**config.mk**
```make
export PLATFORM = ihp-sg13g2
export DESIGN_NAME = rr_sched3
export DESIGN_NICKNAME = d
export VERILOG_FILES = /design/src/rtl/rr_sched3.sv
export SDC_FILE = /design/constraint.sdc
export NUM_CORES = 1
export LEC_CHECK = 0
export ABC_CLOCK_PERIOD_IN_PS = 3500
export BUFFER_PORTS_ARGS = -buffer_cell sg13g2_buf_2
export CAP_MARGIN = 20
export CORE_AREA = 20 20 83 86
export CTS_BUF_LIST = sg13g2_buf_4 sg13g2_buf_8
export DETAILED_ROUTE_END_ITERATION = 16
export DIE_AREA = 0 0 103 106
export GPL_ROUTABILITY_DRIVEN = 0
export GPL_TIMING_DRIVEN = 0
export PLACE_DENSITY = 0.61
export SLEW_MARGIN = 20
export SYNTH_ARGS = -nofsm -noshare
export SYNTH_HDL_FRONTEND = slang
export SYNTH_SLANG_ARGS = --single-unit
```
**constraint.sdc**
```tcl
create_clock -name clock -period 3.5 [get_ports clock]
set_clock_uncertainty 0.2 [all_clocks]
set_input_delay 0.875 -clock clock [delete_from_list [all_inputs] [get_ports clock]]
set_output_delay 0.875 -clock clock [all_outputs]
set_load 0.02 [all_outputs]
```
**src/rtl/rr_sched3.sv**
```systemverilog
// Round-robin scheduler: three level-sensitive requesters share one resource, with a bounded hold
// and a one-cycle dead gap between owners. Grant visible 1 cycle after arbitration.
module rr_sched3 #(
    parameter int HOLD_MAX = 8,
    parameter int CNT_W    = 8
) (
    input  logic       clock,
    input  logic       reset,
    input  logic [2:0] req,
    input  logic       done,
    output logic [2:0] gnt,
    output logic [1:0] gnt_id,
    output logic       busy,
    output logic       timeout
);

    localparam logic [1:0] S_IDLE  = 2'd0;
    localparam logic [1:0] S_GRANT = 2'd1;
    localparam logic [1:0] S_GAP   = 2'd2;

    localparam int              HOLD_EFF = (HOLD_MAX < 1) ? 1 : HOLD_MAX;
    localparam logic [CNT_W-1:0] CNT_LAST = CNT_W'(HOLD_EFF - 1);

    logic [1:0]       state_q, state_d;
    logic [2:0]       gnt_q, gnt_d;
    logic [1:0]       gnt_id_q, gnt_id_d;
    logic [1:0]       last_q, last_d;
    logic [CNT_W-1:0] cnt_q, cnt_d;
    logic             timeout_q, timeout_d;

    logic [1:0] cand0, cand1, cand2;
    logic [1:0] win_id;
    logic       win_vld;
    logic       owner_req;
    logic       expire;

    // Search order starts just after the previous owner, which therefore ranks last.
    always_comb begin
        cand0 = 2'd0;
        cand1 = 2'd1;
        cand2 = 2'd2;
        case (last_q)
            2'd0: begin
                cand0 = 2'd1;
                cand1 = 2'd2;
                cand2 = 2'd0;
            end
            2'd1: begin
                cand0 = 2'd2;
                cand1 = 2'd0;
                cand2 = 2'd1;
            end
            default: begin
                cand0 = 2'd0;
                cand1 = 2'd1;
                cand2 = 2'd2;
            end
        endcase

        win_vld = |req;
        if (req[cand0]) begin
            win_id = cand0;
        end else if (req[cand1]) begin
            win_id = cand1;
        end else begin
            win_id = cand2;
        end
    end

    assign owner_req = |(req & gnt_q);
    assign expire    = (cnt_q == CNT_LAST);

    always_comb begin
        state_d   = state_q;
        gnt_d     = gnt_q;
        gnt_id_d  = gnt_id_q;
        last_d    = last_q;
        cnt_d     = cnt_q;
        timeout_d = 1'b0;

        case (state_q)
            S_IDLE, S_GAP: begin
                cnt_d = '0;
                if (win_vld) begin
                    state_d  = S_GRANT;
                    gnt_d    = 3'(3'b001 << win_id);
                    gnt_id_d = win_id;
                    last_d   = win_id;
                end else begin
                    state_d  = S_IDLE;
                    gnt_d    = 3'b000;
                    gnt_id_d = 2'd3;
                end
            end
            S_GRANT: begin
                if (done || !owner_req || expire) begin
                    state_d   = S_GAP;
                    gnt_d     = 3'b000;
                    gnt_id_d  = 2'd3;
                    cnt_d     = '0;
                    // Only a pure hold expiry counts as a revocation.
                    timeout_d = expire && !done && owner_req;
                end else begin
                    cnt_d = cnt_q + CNT_W'(1);
                end
            end
            default: begin
                state_d  = S_IDLE;
                gnt_d    = 3'b000;
                gnt_id_d = 2'd3;
                cnt_d    = '0;
            end
        endcase
    end

    always_ff @(posedge clock or posedge reset) begin
        if (reset) begin
            state_q   <= S_IDLE;
            gnt_q     <= 3'b000;
            gnt_id_q  <= 2'd3;
            last_q    <= 2'd2;
            cnt_q     <= '0;
            timeout_q <= 1'b0;
        end else begin
            state_q   <= state_d;
            gnt_q     <= gnt_d;
            gnt_id_q  <= gnt_id_d;
            last_q    <= last_d;
            cnt_q     <= cnt_d;
            timeout_q <= timeout_d;
        end
    end

    // Outputs are qualified by state so an illegal encoding can never leak a grant.
    assign gnt     = (state_q == S_GRANT) ? gnt_q : 3'b000;
    assign gnt_id  = (state_q == S_GRANT) ? gnt_id_q : 2'd3;
    assign busy    = (state_q == S_GRANT) || (state_q == S_GAP);
    assign timeout = timeout_q && (state_q == S_GAP);

endmodule
```
Word-level counts from Yosys, hierarchy flattened
Cells that the tools add are included.
{"block": "op_classes", "order_cmp": 2, "mux": 24, "shifts": 1, "bitwise_logic": 1, "reduce_logical": 14, "n_eq_ne": 5, "n_addsub": 1}
{"op": "$pmux W2 S2", "n": 5}
{"op": "$mux W8", "n": 2}
{"op": "$mux W2", "n": 6}
{"op": "$mux W3", "n": 3}
{"op": "$add A8 B1 Y8 const B", "n": 1}
{"op": "$eq A8 B3 Y1 const B", "n": 1}
{"op": "$lt A2 B3 Y1 const B", "n": 2}
{"op": "$pmux W3 S2", "n": 1}
{"op": "$reduce_or A3 Y1", "n": 2}
{"op": "$mux W1", "n": 5}
{"op": "$bmux W1 S2", "n": 2}
{"op": "$eq A2 B1 Y1 const B", "n": 2}
{"op": "$logic_not A2 Y1", "n": 2}
{"op": "$and A3 B3 Y3", "n": 1}
{"op": "$logic_and A1 B1 Y1", "n": 3}
{"op": "$logic_or A1 B1 Y1", "n": 3}
{"op": "$shl A1 B2 Y3 const A", "n": 1}
{"op": "$eq A2 B2 Y1 const B", "n": 1}
{"op": "$logic_not A1 Y1", "n": 2}
{"op": "$ne A2 B2 Y1 const B", "n": 1}
{"op": "$reduce_and A2 Y1", "n": 1}
{"op": "$reduce_or A2 Y1", "n": 1}
{"block": "totals", "output_inout_bits": 7, "word_cells": 54, "register_bits": 18, "inputBits": 6}

Longest topological paths before layout
Gate-level depths: netlist of run 1.
{"block": "depth", "depth_word": 9, "depth_mapped": 5, "mapped_depth_nobuf": 4}

Worst setup path before layout of run 1
Ideal clock, no wire load.
{"block": "synth_path", "path_kind": "input to register", "start": "input port req[1]", "end": "register gnt_id_q[1]", "setup_time_ns": 0.127, "path_stages": 5, "path_buffers": 1, "required_time_ns": 3.173, "slack_ns": 1.866, "arrival_ns": 1.307, "cell_sequence": "inv_1 o21ai_1 nand3_1 buf_4 o21ai_1"}
{"block": "synth_between", "elab_chain_cells": 6, "word_cells_on_any_way": 15, "cone_classes": "eq/ne: 1; mux: 8; bitwise: 1; reduce/logical: 5"}
{"item": "from (decl)", "line": "9", "text": "input logic [2:0] req,"}
{"item": "$bmux W1 S2 or $and A3 B3 Y3 (tied branches)", "line": "63, 70"}
{"item": "$mux W1 (not written as such) or $reduce_or A3 Y1 (tied branches)", "line": "63, 70"}
{"item": "$mux W2 or $logic_not A1 Y1 (tied branches)", "line": "63, 96"}
{"item": "$mux W2 or $logic_or A1 B1 Y1 (tied branches)", "line": "61, 96"}
{"item": "$mux W2 or $logic_or A1 B1 Y1 (tied branches)", "line": "84, 96"}
{"item": "$pmux W2 S2 or $ne A2 B2 Y1 (tied branches)"}
{"item": "to (signal assigned)", "line": "127", "text": "gnt_id_q <= gnt_id_d;"}
{"item": "to (decl)", "line": "26", "text": "logic [1:0] gnt_id_q, gnt_id_d;"}
Several ways; a longest one is shown, not always the timed one. The select of a mux whose other input is x is not followed.
A chain may end at the register's enable or synchronous reset.

Final worst setup path of run 1
{"block": "layout_path", "start": "register state_q[0]", "end": "output port busy"}
{"block": "layout_between", "elab_chain_cells": 2, "word_cells_on_any_way": 3, "cone_classes": "eq/ne: 2; reduce/logical: 1"}
{"item": "from (decl)", "line": "24", "text": "logic [1:0] state_q, state_d;"}
{"item": "from (signal assigned)", "line": "125", "text": "state_q <= state_d;"}
{"item": "$eq A2 B1 Y1 or $eq A2 B2 Y1 (tied branches)", "line": "137", "text": "assign busy = (state_q == S_GRANT) || (state_q == S_GAP);"}
{"item": "$logic_or A1 B1 Y1 (*)", "line": "137"}
{"item": "to (decl)", "line": "13", "text": "output logic busy,"}
Mark *: on every way between the ends. The rest lies on a longest branch, timed or not.

==> results.cfg, run 1 <==
[clock_tree]
post-cts-setup-buffer-count = 0
tritoncts = done
htreeDepth = 2
cts.clk_slew.worst_paths_ns = 0.04
cts_made_buffers = 5
cts_resized = 0
cts_hold_buffers = 0
cts_root_buf = buf_4
cts_max_path_buffers = 2
insertion_delay_ns = 0.19
cts_sinks = 18

[worst_setup_path]
startpoint_type = flip-flop
max_stage_delay_ns = 0.25
required_ns = 2.42
path_cells = nor2b_2 -> or2_2 -> buf_2
cp_slowest_cell = dfrbpq_1
critical_path.top_delay_family = simple AND/OR/NAND/NOR gates
critPathBufInv = 1
critPathKind = flip-flop to output port
arrival_ns = 0.88
crit_path_end_kind = output port
cp_max_fo = 8

[layout]
areaGrowthSynthToFinish_pct = 13.5
num-fill-cells = 227
diodes = 0
fin_nets = 120
drive_gt1_share_pct = 20.2

[timing]
drv_fanout = 0
fin_crit_sh_pct = 55.9
grt_setup_unrepaired = no
fmax_mhz = 511
hold_viol_final = 0
tightest_slew_ns = 0.246
finalCriticalPeriod_ns = 1.96
whs_ns = 0.110
max_slew_margin_pct = 90.2
fin_tns_setup_ns = 0
finalSetupViolCount = 0
maxSlewViolCount = 0

[synth]
yosysWarnings = 1
synth_area_leaders = dfrbpq_1 (55%), nor2_1 (4.6%), o21ai_1 (4.6%), xor2_1 (4.6%), nand2_1 (3.6%)
yosys.cell_types.count = 25
yosysTopAreaCell = dfrbpq_1
netlist_instances = 92
synth_top_area_share_pct = 55.4
synth_area_um2 = 1590
synth.ff_latch_count = 18
synth_seq_area_share_pct = 55.4
postSynthAreaPerCell_um2 = 17.3
syn-num-nets = 98

[placed_design]
io_buffer_count = 12
dp_hpwl_um = 1990

[global_routing]
grt_pass1_vias = 735
grt_pass1_wl_um = 4300
antenna_found_initial = 0
track_usage_pct = 3.82
grt_max_degree = 9
gr-total-overflow = 0

[floorplan]
pin_count = 13
core_um2 = 3770
row_count = 16
die_h_um = 106
start_util_pct = 42.2
die_width_um = 103
nWellTaps = 0
dieArea_um2 = 10900

[power_and_ir_drop]
max-vdd-ir-drop_uv = 1950
power.total_mw = 0.610
p_per_area_nw_per_um2 = 338
p_leak_nw = 130

[route]
wl_um = 2570
dr.first_iter.drc_count = 35
route.vias.total = 662
ant_nets = 0
dr.pass1.iters = 4
drc = 0
wire_per_inst_um = 22.6
vias_per_cell = 5.81

[job]
maxCapViolCount = 0

[worst_hold_path]
min_path_type = flip-flop to flip-flop

[outcome]
status = finished clean
## cells in the final DEF (no fill, tap or decap)
cell type  instances
or2_2              3
nor2b_1            2
a22oi_1            2
o21ai_1            8
and4_1             1
dfrbpq_1          18
nand3_1            3
nor2b_2            2
nand2_1            8
nand4_1            1
buf_1              3
and2_1             5
inv_1              9
or3_1              1
nand3b_1           2
and3_1             1
buf_2             12
xor2_1             5
buf_4              6
a21oi_1            1
xnor2_1            2
a21o_1             2
nor2_1            10
or2_1              2
or4_1              1
nor3_1             3
nor4_1             1
## power breakdown
part | total (mW) | internal (mW) | switching (mW)
Combinational | 0.141 | 0.0666 | 0.0746
Clock | 0.101 | 0.0541 | 0.0465
Sequential | 0.368 | 0.344 | 0.0248
## tightest hold or removal path, stage by stage (launching register included)
cell	delay [ns]
dfrbpq_1	0.19
inv_1	0.04
o21ai_1	0.05
## layout make-up
| cell class | instances | area, um2 | area share, % |
|---|---|---|---|
| sequential | 18 | 882 | 48.8 |
| inverter | 7 | 38.1 | 2.11 |
| multi-input combinational | 66 | 657 | 36.4 |
| timing repair buffer | 15 | 131 | 7.24 |
| clock buffer | 5 | 72.6 | 4.02 |
| clock inverter | 2 | 10.9 | 0.603 |
| buffer | 1 | 14.5 | 0.804 |
## Yosys cell counts (all sizes together)
cell type and n:
a21o 2, or3 1, and4 1, o21ai 8, inv 7, a21oi 1
and2 5, buf 1, xor2 5, nor3 3, or4 1, nor2 10
nor4 1, nor2b 4, nand2 8, and3 1, xnor2 2, nand4 1
nand3b 2, nand3 3, dfrbpq 18, a22oi 2, or2 5
## stage by stage
step / instances / setup WS [ns] / area, um2 / utilization [%]
2_1_floorplan: 92 / 1.87 / 1590 / -
3_3_place_gp: 104 / 1.68 / 1700 / 45.0
3_5_place_dp: 107 / 1.49 / 1720 / 45.6
4_1_cts: 114 / 1.52 / 1810 / 47.8
5_1_grt: 114 / 1.47 / 1810 / 47.8
6_report: 114 / 1.54 / 1810 / 47.8
## state kept, by name (all words and copies together) (netlist names)
register	cells
cnt_q	8
gnt_q	3
gnt_id_q	2
last_q	2
state_q	2
timeout_q	1
## per-layer routing
| metal | routed length (um) | share of wire [%] | up-vias | track usage [%] |
|---|---|---|---|---|
| Metal2 | 1280 | 50 | 293 | 9.66 |
| Metal5 | 0 | 0 | - | 0 |
| Metal3 | 1280 | 50 | 4 | 6.16 |
| Metal4 | 15 | 0.58 | 0 | 0 |
| Metal1 | - | - | 365 | - |
## cell families (layout without fill, tap and decap cells)
logic type,count (synthesis),after routing,synth area share (%)
DFF,18,18,55.4
AOI/OAI and AO/OA,13,13,8.09
xor gates and xnor gates,7,7,6.39
and+or+nand+nor,46,46,26.8
buffers and inverters,8,30,3.31
## final timing paths
check                                 from     endpoint  slack (ns)  cells past startpoint
worst max-delay path            state_q[0]         busy        1.54                      3
worst min-delay path              gnt_q[2]     gnt_q[2]        0.11                      2
worst max register to register  state_q[0]  gnt_id_q[1]        2.00                      6
worst min register to register    gnt_q[2]     gnt_q[2]        0.11                      2
max in group asynchronous            reset     cnt_q[4]        1.73                      4
min in group asynchronous            reset     gnt_q[2]        0.77                      2
(Power assumes the default switching activity.)
==> run 2: changes to the inputs <==
- ABC_AREA: unset -> 1
- ABC_CLOCK_PERIOD_IN_PS: 3500 -> 1600
- PLACE_DENSITY: 0.61 -> 0.65
- clock period: 3.5 -> 1.6 ns (I/O delays scaled with it)
==> run 2 against run 1 <==
Against the previous run: non-clock buffer count shrank 1; highest routed layer unchanged; critical path depth is 2 higher; clock-buffer cell count stayed put.
==> results.cfg, run 2 <==
[clock_tree]
cts.clk_slew.worst_paths_ns = 0.04
cts_sinks = 18
post-cts-setup-buffer-count = 0
cts_resized = 0
cts_max_path_buffers = 2
tritoncts = done
insertion_delay_ns = 0.18
cts_made_buffers = 5
htreeDepth = 2
cts_hold_buffers = 0
cts_root_buf = buf_4

[route]
wire_per_inst_um = 19.7
drc = 0
ant_nets = 0
wl_metal2_um = 1330
route.vias.total = 740
dr.pass1.iters = 4
wl_um = 2600
vias_per_cell = 5.61
routed.top_layer = Metal4
dr_wl_metal3_um = 1200
dr_wl_metal4_um = 82
dr.first_iter.drc_count = 29

[layout]
final_cell_mix = dfrbpq_1 (18), inv_1 (17), nand2_1 (16)
final_common_cell = dfrbpq_1
regMostFlops = cnt_q
drive_gt1_share_pct = 22.7
reg_top3 = cnt_q x8, gnt_q x3
diodes = 0
fin_nets = 138
areaGrowthSynthToFinish_pct = 13.0
largest_reg_flops = 8

[synth]
synth_mux_area_share_pct = 0
synth-compound-area-share_pct = 6.63
netlist_instances = 110
synth_area_um2 = 1640
synth.ff_latch_count = 18
synthFlopType = dfrbpq_1
synth-simple-area-share_pct = 31.6
yosys.cell_types.count = 20
syn-num-nets = 116
synth_comb_area_leader = simple AND/OR/NAND/NOR gates
yosysWarnings = 1
synth-xor-area-share_pct = 0.884
yosysTopAreaCell = dfrbpq_1
synth_seq_area_share_pct = 53.7
synth_area_leaders = dfrbpq_1 (54%), nand2_1 (7.1%), nor2_1 (6.6%), inv_1 (5.0%), nor3_1 (3.9%)
postSynthAreaPerCell_um2 = 14.9
synth_top_area_share_pct = 53.7
synth_most_common_cell = dfrbpq_1
synth_common_cells = dfrbpq_1 (18), nand2_1 (16), inv_1 (15), nor2_1 (15), nor3_1 (7)

[global_routing]
antenna_found_initial = 0
grt_max_degree = 9
track_usage_pct = 3.79
grt_pass1_vias = 749
gr-total-overflow = 0
grt_pass1_wl_um = 4420

[worst_hold_path]
min_path_type = flip-flop to flip-flop
holdPathEnd = cnt_q[0]
hold_start = cnt_q[0]
hold_path_depth = 1

[floorplan]
die_width_um = 103
dieArea_um2 = 10900
pin_count = 13
row_count = 16
die_h_um = 106
start_util_pct = 43.5
nWellTaps = 0
core_um2 = 3770

[timing]
grt_setup_unrepaired = no
hold_viol_final = 0
finalCriticalPeriod_ns = 1.39
fin_crit_sh_pct = 86.8
maxSlewViolCount = 0
tightest_slew_ns = 0.272
drv_fanout = 0
finalSetupViolCount = 0
fin_tns_setup_ns = 0
max_slew_margin_pct = 89.2
fmax_mhz = 720

[placed_design]
io_buffer_count = 12
dp_hpwl_um = 2010

[worst_setup_path]
r2r_cells = 8
crit_path_end_kind = output port
critPathKind = flip-flop to output port
required_ns = 1.00
arrival_ns = 0.79
cp_max_fo = 5
r2r_end = gnt_q[2]
startpoint_type = flip-flop
r2r_slack_ns = 0.28
r2r_start = cnt_q[0]

[power_and_ir_drop]
p_per_area_nw_per_um2 = 721
p_leak_nw = 127
power.total_mw = 1.34
max-vdd-ir-drop_uv = 2280

[job]
maxCapViolCount = 0

[outcome]
status = finished clean
[run 2: cell count changes after synthesis, moves of 4 or more]
cell	before	now
a21oi_1	1	6
and2_1	5	1
inv_1	7	15
nand2_1	8	16
nor2_1	10	15
nor3_1	3	7
xor2_1	5	1
[run 2: how the worst max path moves through the flow]
stage | startpoint | to | slack, ns | cells after the start
3_5_place_dp | req[1] | gnt_q[0] | 0.17 | 10
3_3_place_gp | req[1] | cnt_q[7] | 0.26 | 9
2_1_floorplan | req[2] | gnt_q[2] | 0.45 | 7
6_report | state_q[0] | gnt[0] | 0.21 | 5
4_1_cts | state_q[0] | gnt[0] | 0.19 | 5
5_1_grt | state_q[0] | gnt[0] | 0.12 | 5
[run 2: where the power goes]
group	internal, mW	switching [mW]	total (mW)
combinational	0.121	0.195	0.316
sequential	0.750	0.0504	0.801
clock	0.118	0.103	0.222
total	0.989	0.348	1.34
[run 2: critical path: stages (launching register included)]
cell and delay, ns:
dfrbpq_1 0.24, inv_4 0.04, nor2_2 0.08, inv_2 0.07
nor2b_1 0.07, buf_2 0.11
[run 2: metrics by stage]
stage	hold slack [ns]	util [%]	setup WS (ns)	cell area (um2)	cells
after floorplan	0.0601	-	0.452	1640	110
after global placement	0.0779	46.4	0.264	1750	122
after detailed placement	0.0823	47.0	0.166	1770	125
after CTS	0.0938	49.2	0.186	1860	132
after global routing	0.108	49.2	0.123	1860	132
final	0.0923	49.2	0.211	1860	132
[run 2: final cells by class]
cell class	instances	area (um2)
inverters	19	118
repair buffers	15	131
clock inverters	2	10.9
multi-input cells	73	642
fillers	224	1920
clock buffers	5	72.6
flip-flops and latches	18	882
[run 2: kinds of logic after synthesis]
| logic type | Yosys count |
|---|---|
| AND/OR/NAND/NOR | 60 |
| buffers and inverters | 19 |
| AO/OA/AOI/OAI | 12 |
| XOR/XNOR | 1 |
| flip-flops | 18 |
[run 2: metal layers]
| metal | global-route usage, % | vias up |
|---|---|---|
| Metal1 | - | 401 |
| Metal2 | 9.98 | 324 |
| Metal3 | 5.79 | 15 |
| Metal4 | 0 | 0 |
| Metal5 | 0 | - |
==> run 3: changes to the inputs <==
- ABC_CLOCK_PERIOD_IN_PS: 1600 -> 1130
- clock period: 1.6 -> 1.13 ns (I/O delays scaled with it)
==> run 3 against run 2 <==
Against the previous run: the flow now finishes with violations (setup timing); die area unchanged; flip-flop and latch count unchanged; power increased by 57%; combinational power increased by 100%; core utilization increased by 7.6 points; highest routed layer unchanged; critical path type unchanged; critical path depth decreased by 1; first-iteration DRC count increased by 110%.
==> results.cfg, run 3 (same netlist as run 2, synthesis figures left out) <==
[floorplan]
die_h_um = 106
row_count = 16
dieArea_um2 = 10900
start_util_pct = 43.5
nWellTaps = 0
die_width_um = 103
core_um2 = 3770
pin_count = 13

[route]
drc = 0
wl_metal2_um = 1640
dr.first_iter.drc_count = 62
dr_wl_metal3_um = 1220
dr.pass1.iters = 4
wl_um = 2970
wire_per_inst_um = 20.2
dr_wl_metal4_um = 102
ant_nets = 0
route.vias.total = 801
vias_per_cell = 5.45

[placed_design]
dp.cells = 125
dp_hpwl_um = 2010
io_buffer_count = 12

[worst_setup_path]
path_cells = buf_1 -> buf_8 -> xor2_1 -> buf_2
crit_path_end_kind = output port
startpoint_type = flip-flop
cp_slowest_cell = dfrbpq_2
cp_max_fo = 2
arrival_ns = 0.75
critPathKind = flip-flop to output port
max_stage_delay_ns = 0.20
required_ns = 0.65

[global_routing]
grt_max_degree = 9
gr-total-overflow = 0
grt_pass1_wl_um = 4780
track_usage_pct = 4.19
grt_pass1_vias = 810
antenna_found_initial = 0

[clock_tree]
cts_made_buffers = 5
tritoncts = done
cts_sinks = 18
insertion_delay_ns = 0.19
cts_max_path_buffers = 2
cts_root_buf = buf_4
htreeDepth = 2
cts.clk_slew.worst_paths_ns = 0.04

[timing]
fin_tns_setup_ns = -1.29
fin_crit_sh_pct = 109
fmax_mhz = 814
worst_slack_ns = -0.0980
hold_viol_final = 0
finalCriticalPeriod_ns = 1.23
drv_fanout = 0
max_slew_margin_pct = 88.9
tightest_slew_ns = 0.277
whs_ns = 0.0704
finalSetupViolCount = 19
maxSlewViolCount = 0
grt_setup_unrepaired = yes

[layout]
regMostFlops = cnt_q
fin_cells = 147
diodes = 0
fin_nets = 153
fin_util_pct = 56.8
areaGrowthSynthToFinish_pct = 30.5
largest_reg_flops = 8
final_cell_mix = inv_1 (16), dfrbpq_1 (16), nor2_1 (14)
reg_top3 = cnt_q x8, gnt_q x3
drive_gt1_share_pct = 34.7
num-fill-cells = 198

[worst_hold_path]
min_path_type = flip-flop to flip-flop

[power_and_ir_drop]
max-vdd-ir-drop_uv = 5520
p_leak_nw = 117
p_per_area_nw_per_um2 = 982

[job]
maxCapViolCount = 0

[outcome]
violations = setup timing
status = complete, but fails checks
[run 3: cell count changes in the layout (fill, tap and decap cells not counted), moves of 5 or more]
cell | before | now
nor3_1 | 7 | 2
nor3_2 | 1 | 6
buf_1 | 3 | 11
nand2_2 | 3 | 8
buf_8 | 0 | 6
nand2_1 | 16 | 11
[run 3: path summary, 6_finish.rpt]
check / startpoint / endpoint / slack (ns) / cells after the start
worst max-delay path: state_q[0] / busy / -0.1 / 4
worst min-delay path: cnt_q[0] / cnt_q[0] / 0.07 / 1
worst max register to register: state_q[0] / gnt_q[2] / -0.09 / 11
worst min register to register: cnt_q[0] / cnt_q[0] / 0.07 / 1
max in group asynchronous: reset / gnt_id_q[0] / 0.26 / 3
min in group asynchronous: reset / state_q[1] / 0.17 / 2
[run 3: repair_timing]
action / in CTS / in global routing
hold endpoints to repair: 0 / 0
resized for setup: 14 / 17
hold buffers: 0 / 0
setup buffers: 6 / 9
pin swaps: 2 / 5
setup endpoints to repair: 19 / 25
[run 3: critical path: cells and delay by family (launching register included)]
family | cells | cell delay, ns
buffers and inverters | 3 | 0.27
flip-flops | 1 | 0.20
XOR/XNOR | 1 | 0.09
[run 3: per-layer routing]
metal	global-route usage (%)	part of all wire, %	vias up
Metal1	-	-	434
Metal2	11.5	55	351
Metal3	5.99	41	16
Metal4	0.138	3.4	0
Metal5	0	0	-
[run 3: final cells by class]
| class | instances | area [um2] | share of cell area, % |
|---|---|---|---|
| clock buffers | 5 | 72.6 | 3.39 |
| clock inverters | 2 | 10.9 | 0.508 |
| inverters | 19 | 134 | 6.27 |
| multi-input cells | 73 | 700 | 32.7 |
| flip-flops and latches | 18 | 885 | 41.3 |
| repair buffers | 30 | 339 | 15.8 |
[run 3: stage by stage]
stage	setup WS [ns]	total power [mW]	area, um2
after floorplan	0.0414	1.44	1640
after global placement	-0.0942	1.57	1750
after detailed placement	-0.188	1.60	1770
after CTS	-0.0988	1.97	1970
after global routing	-0.173	2.23	2140
final	-0.0980	2.11	2140
[run 3: power breakdown]
part           total (mW)  internal (mW)  switching (mW)
clock network       0.322          0.168           0.154
logic               0.644          0.311           0.333
registers            1.14           1.07          0.0723
total                2.11           1.55           0.560
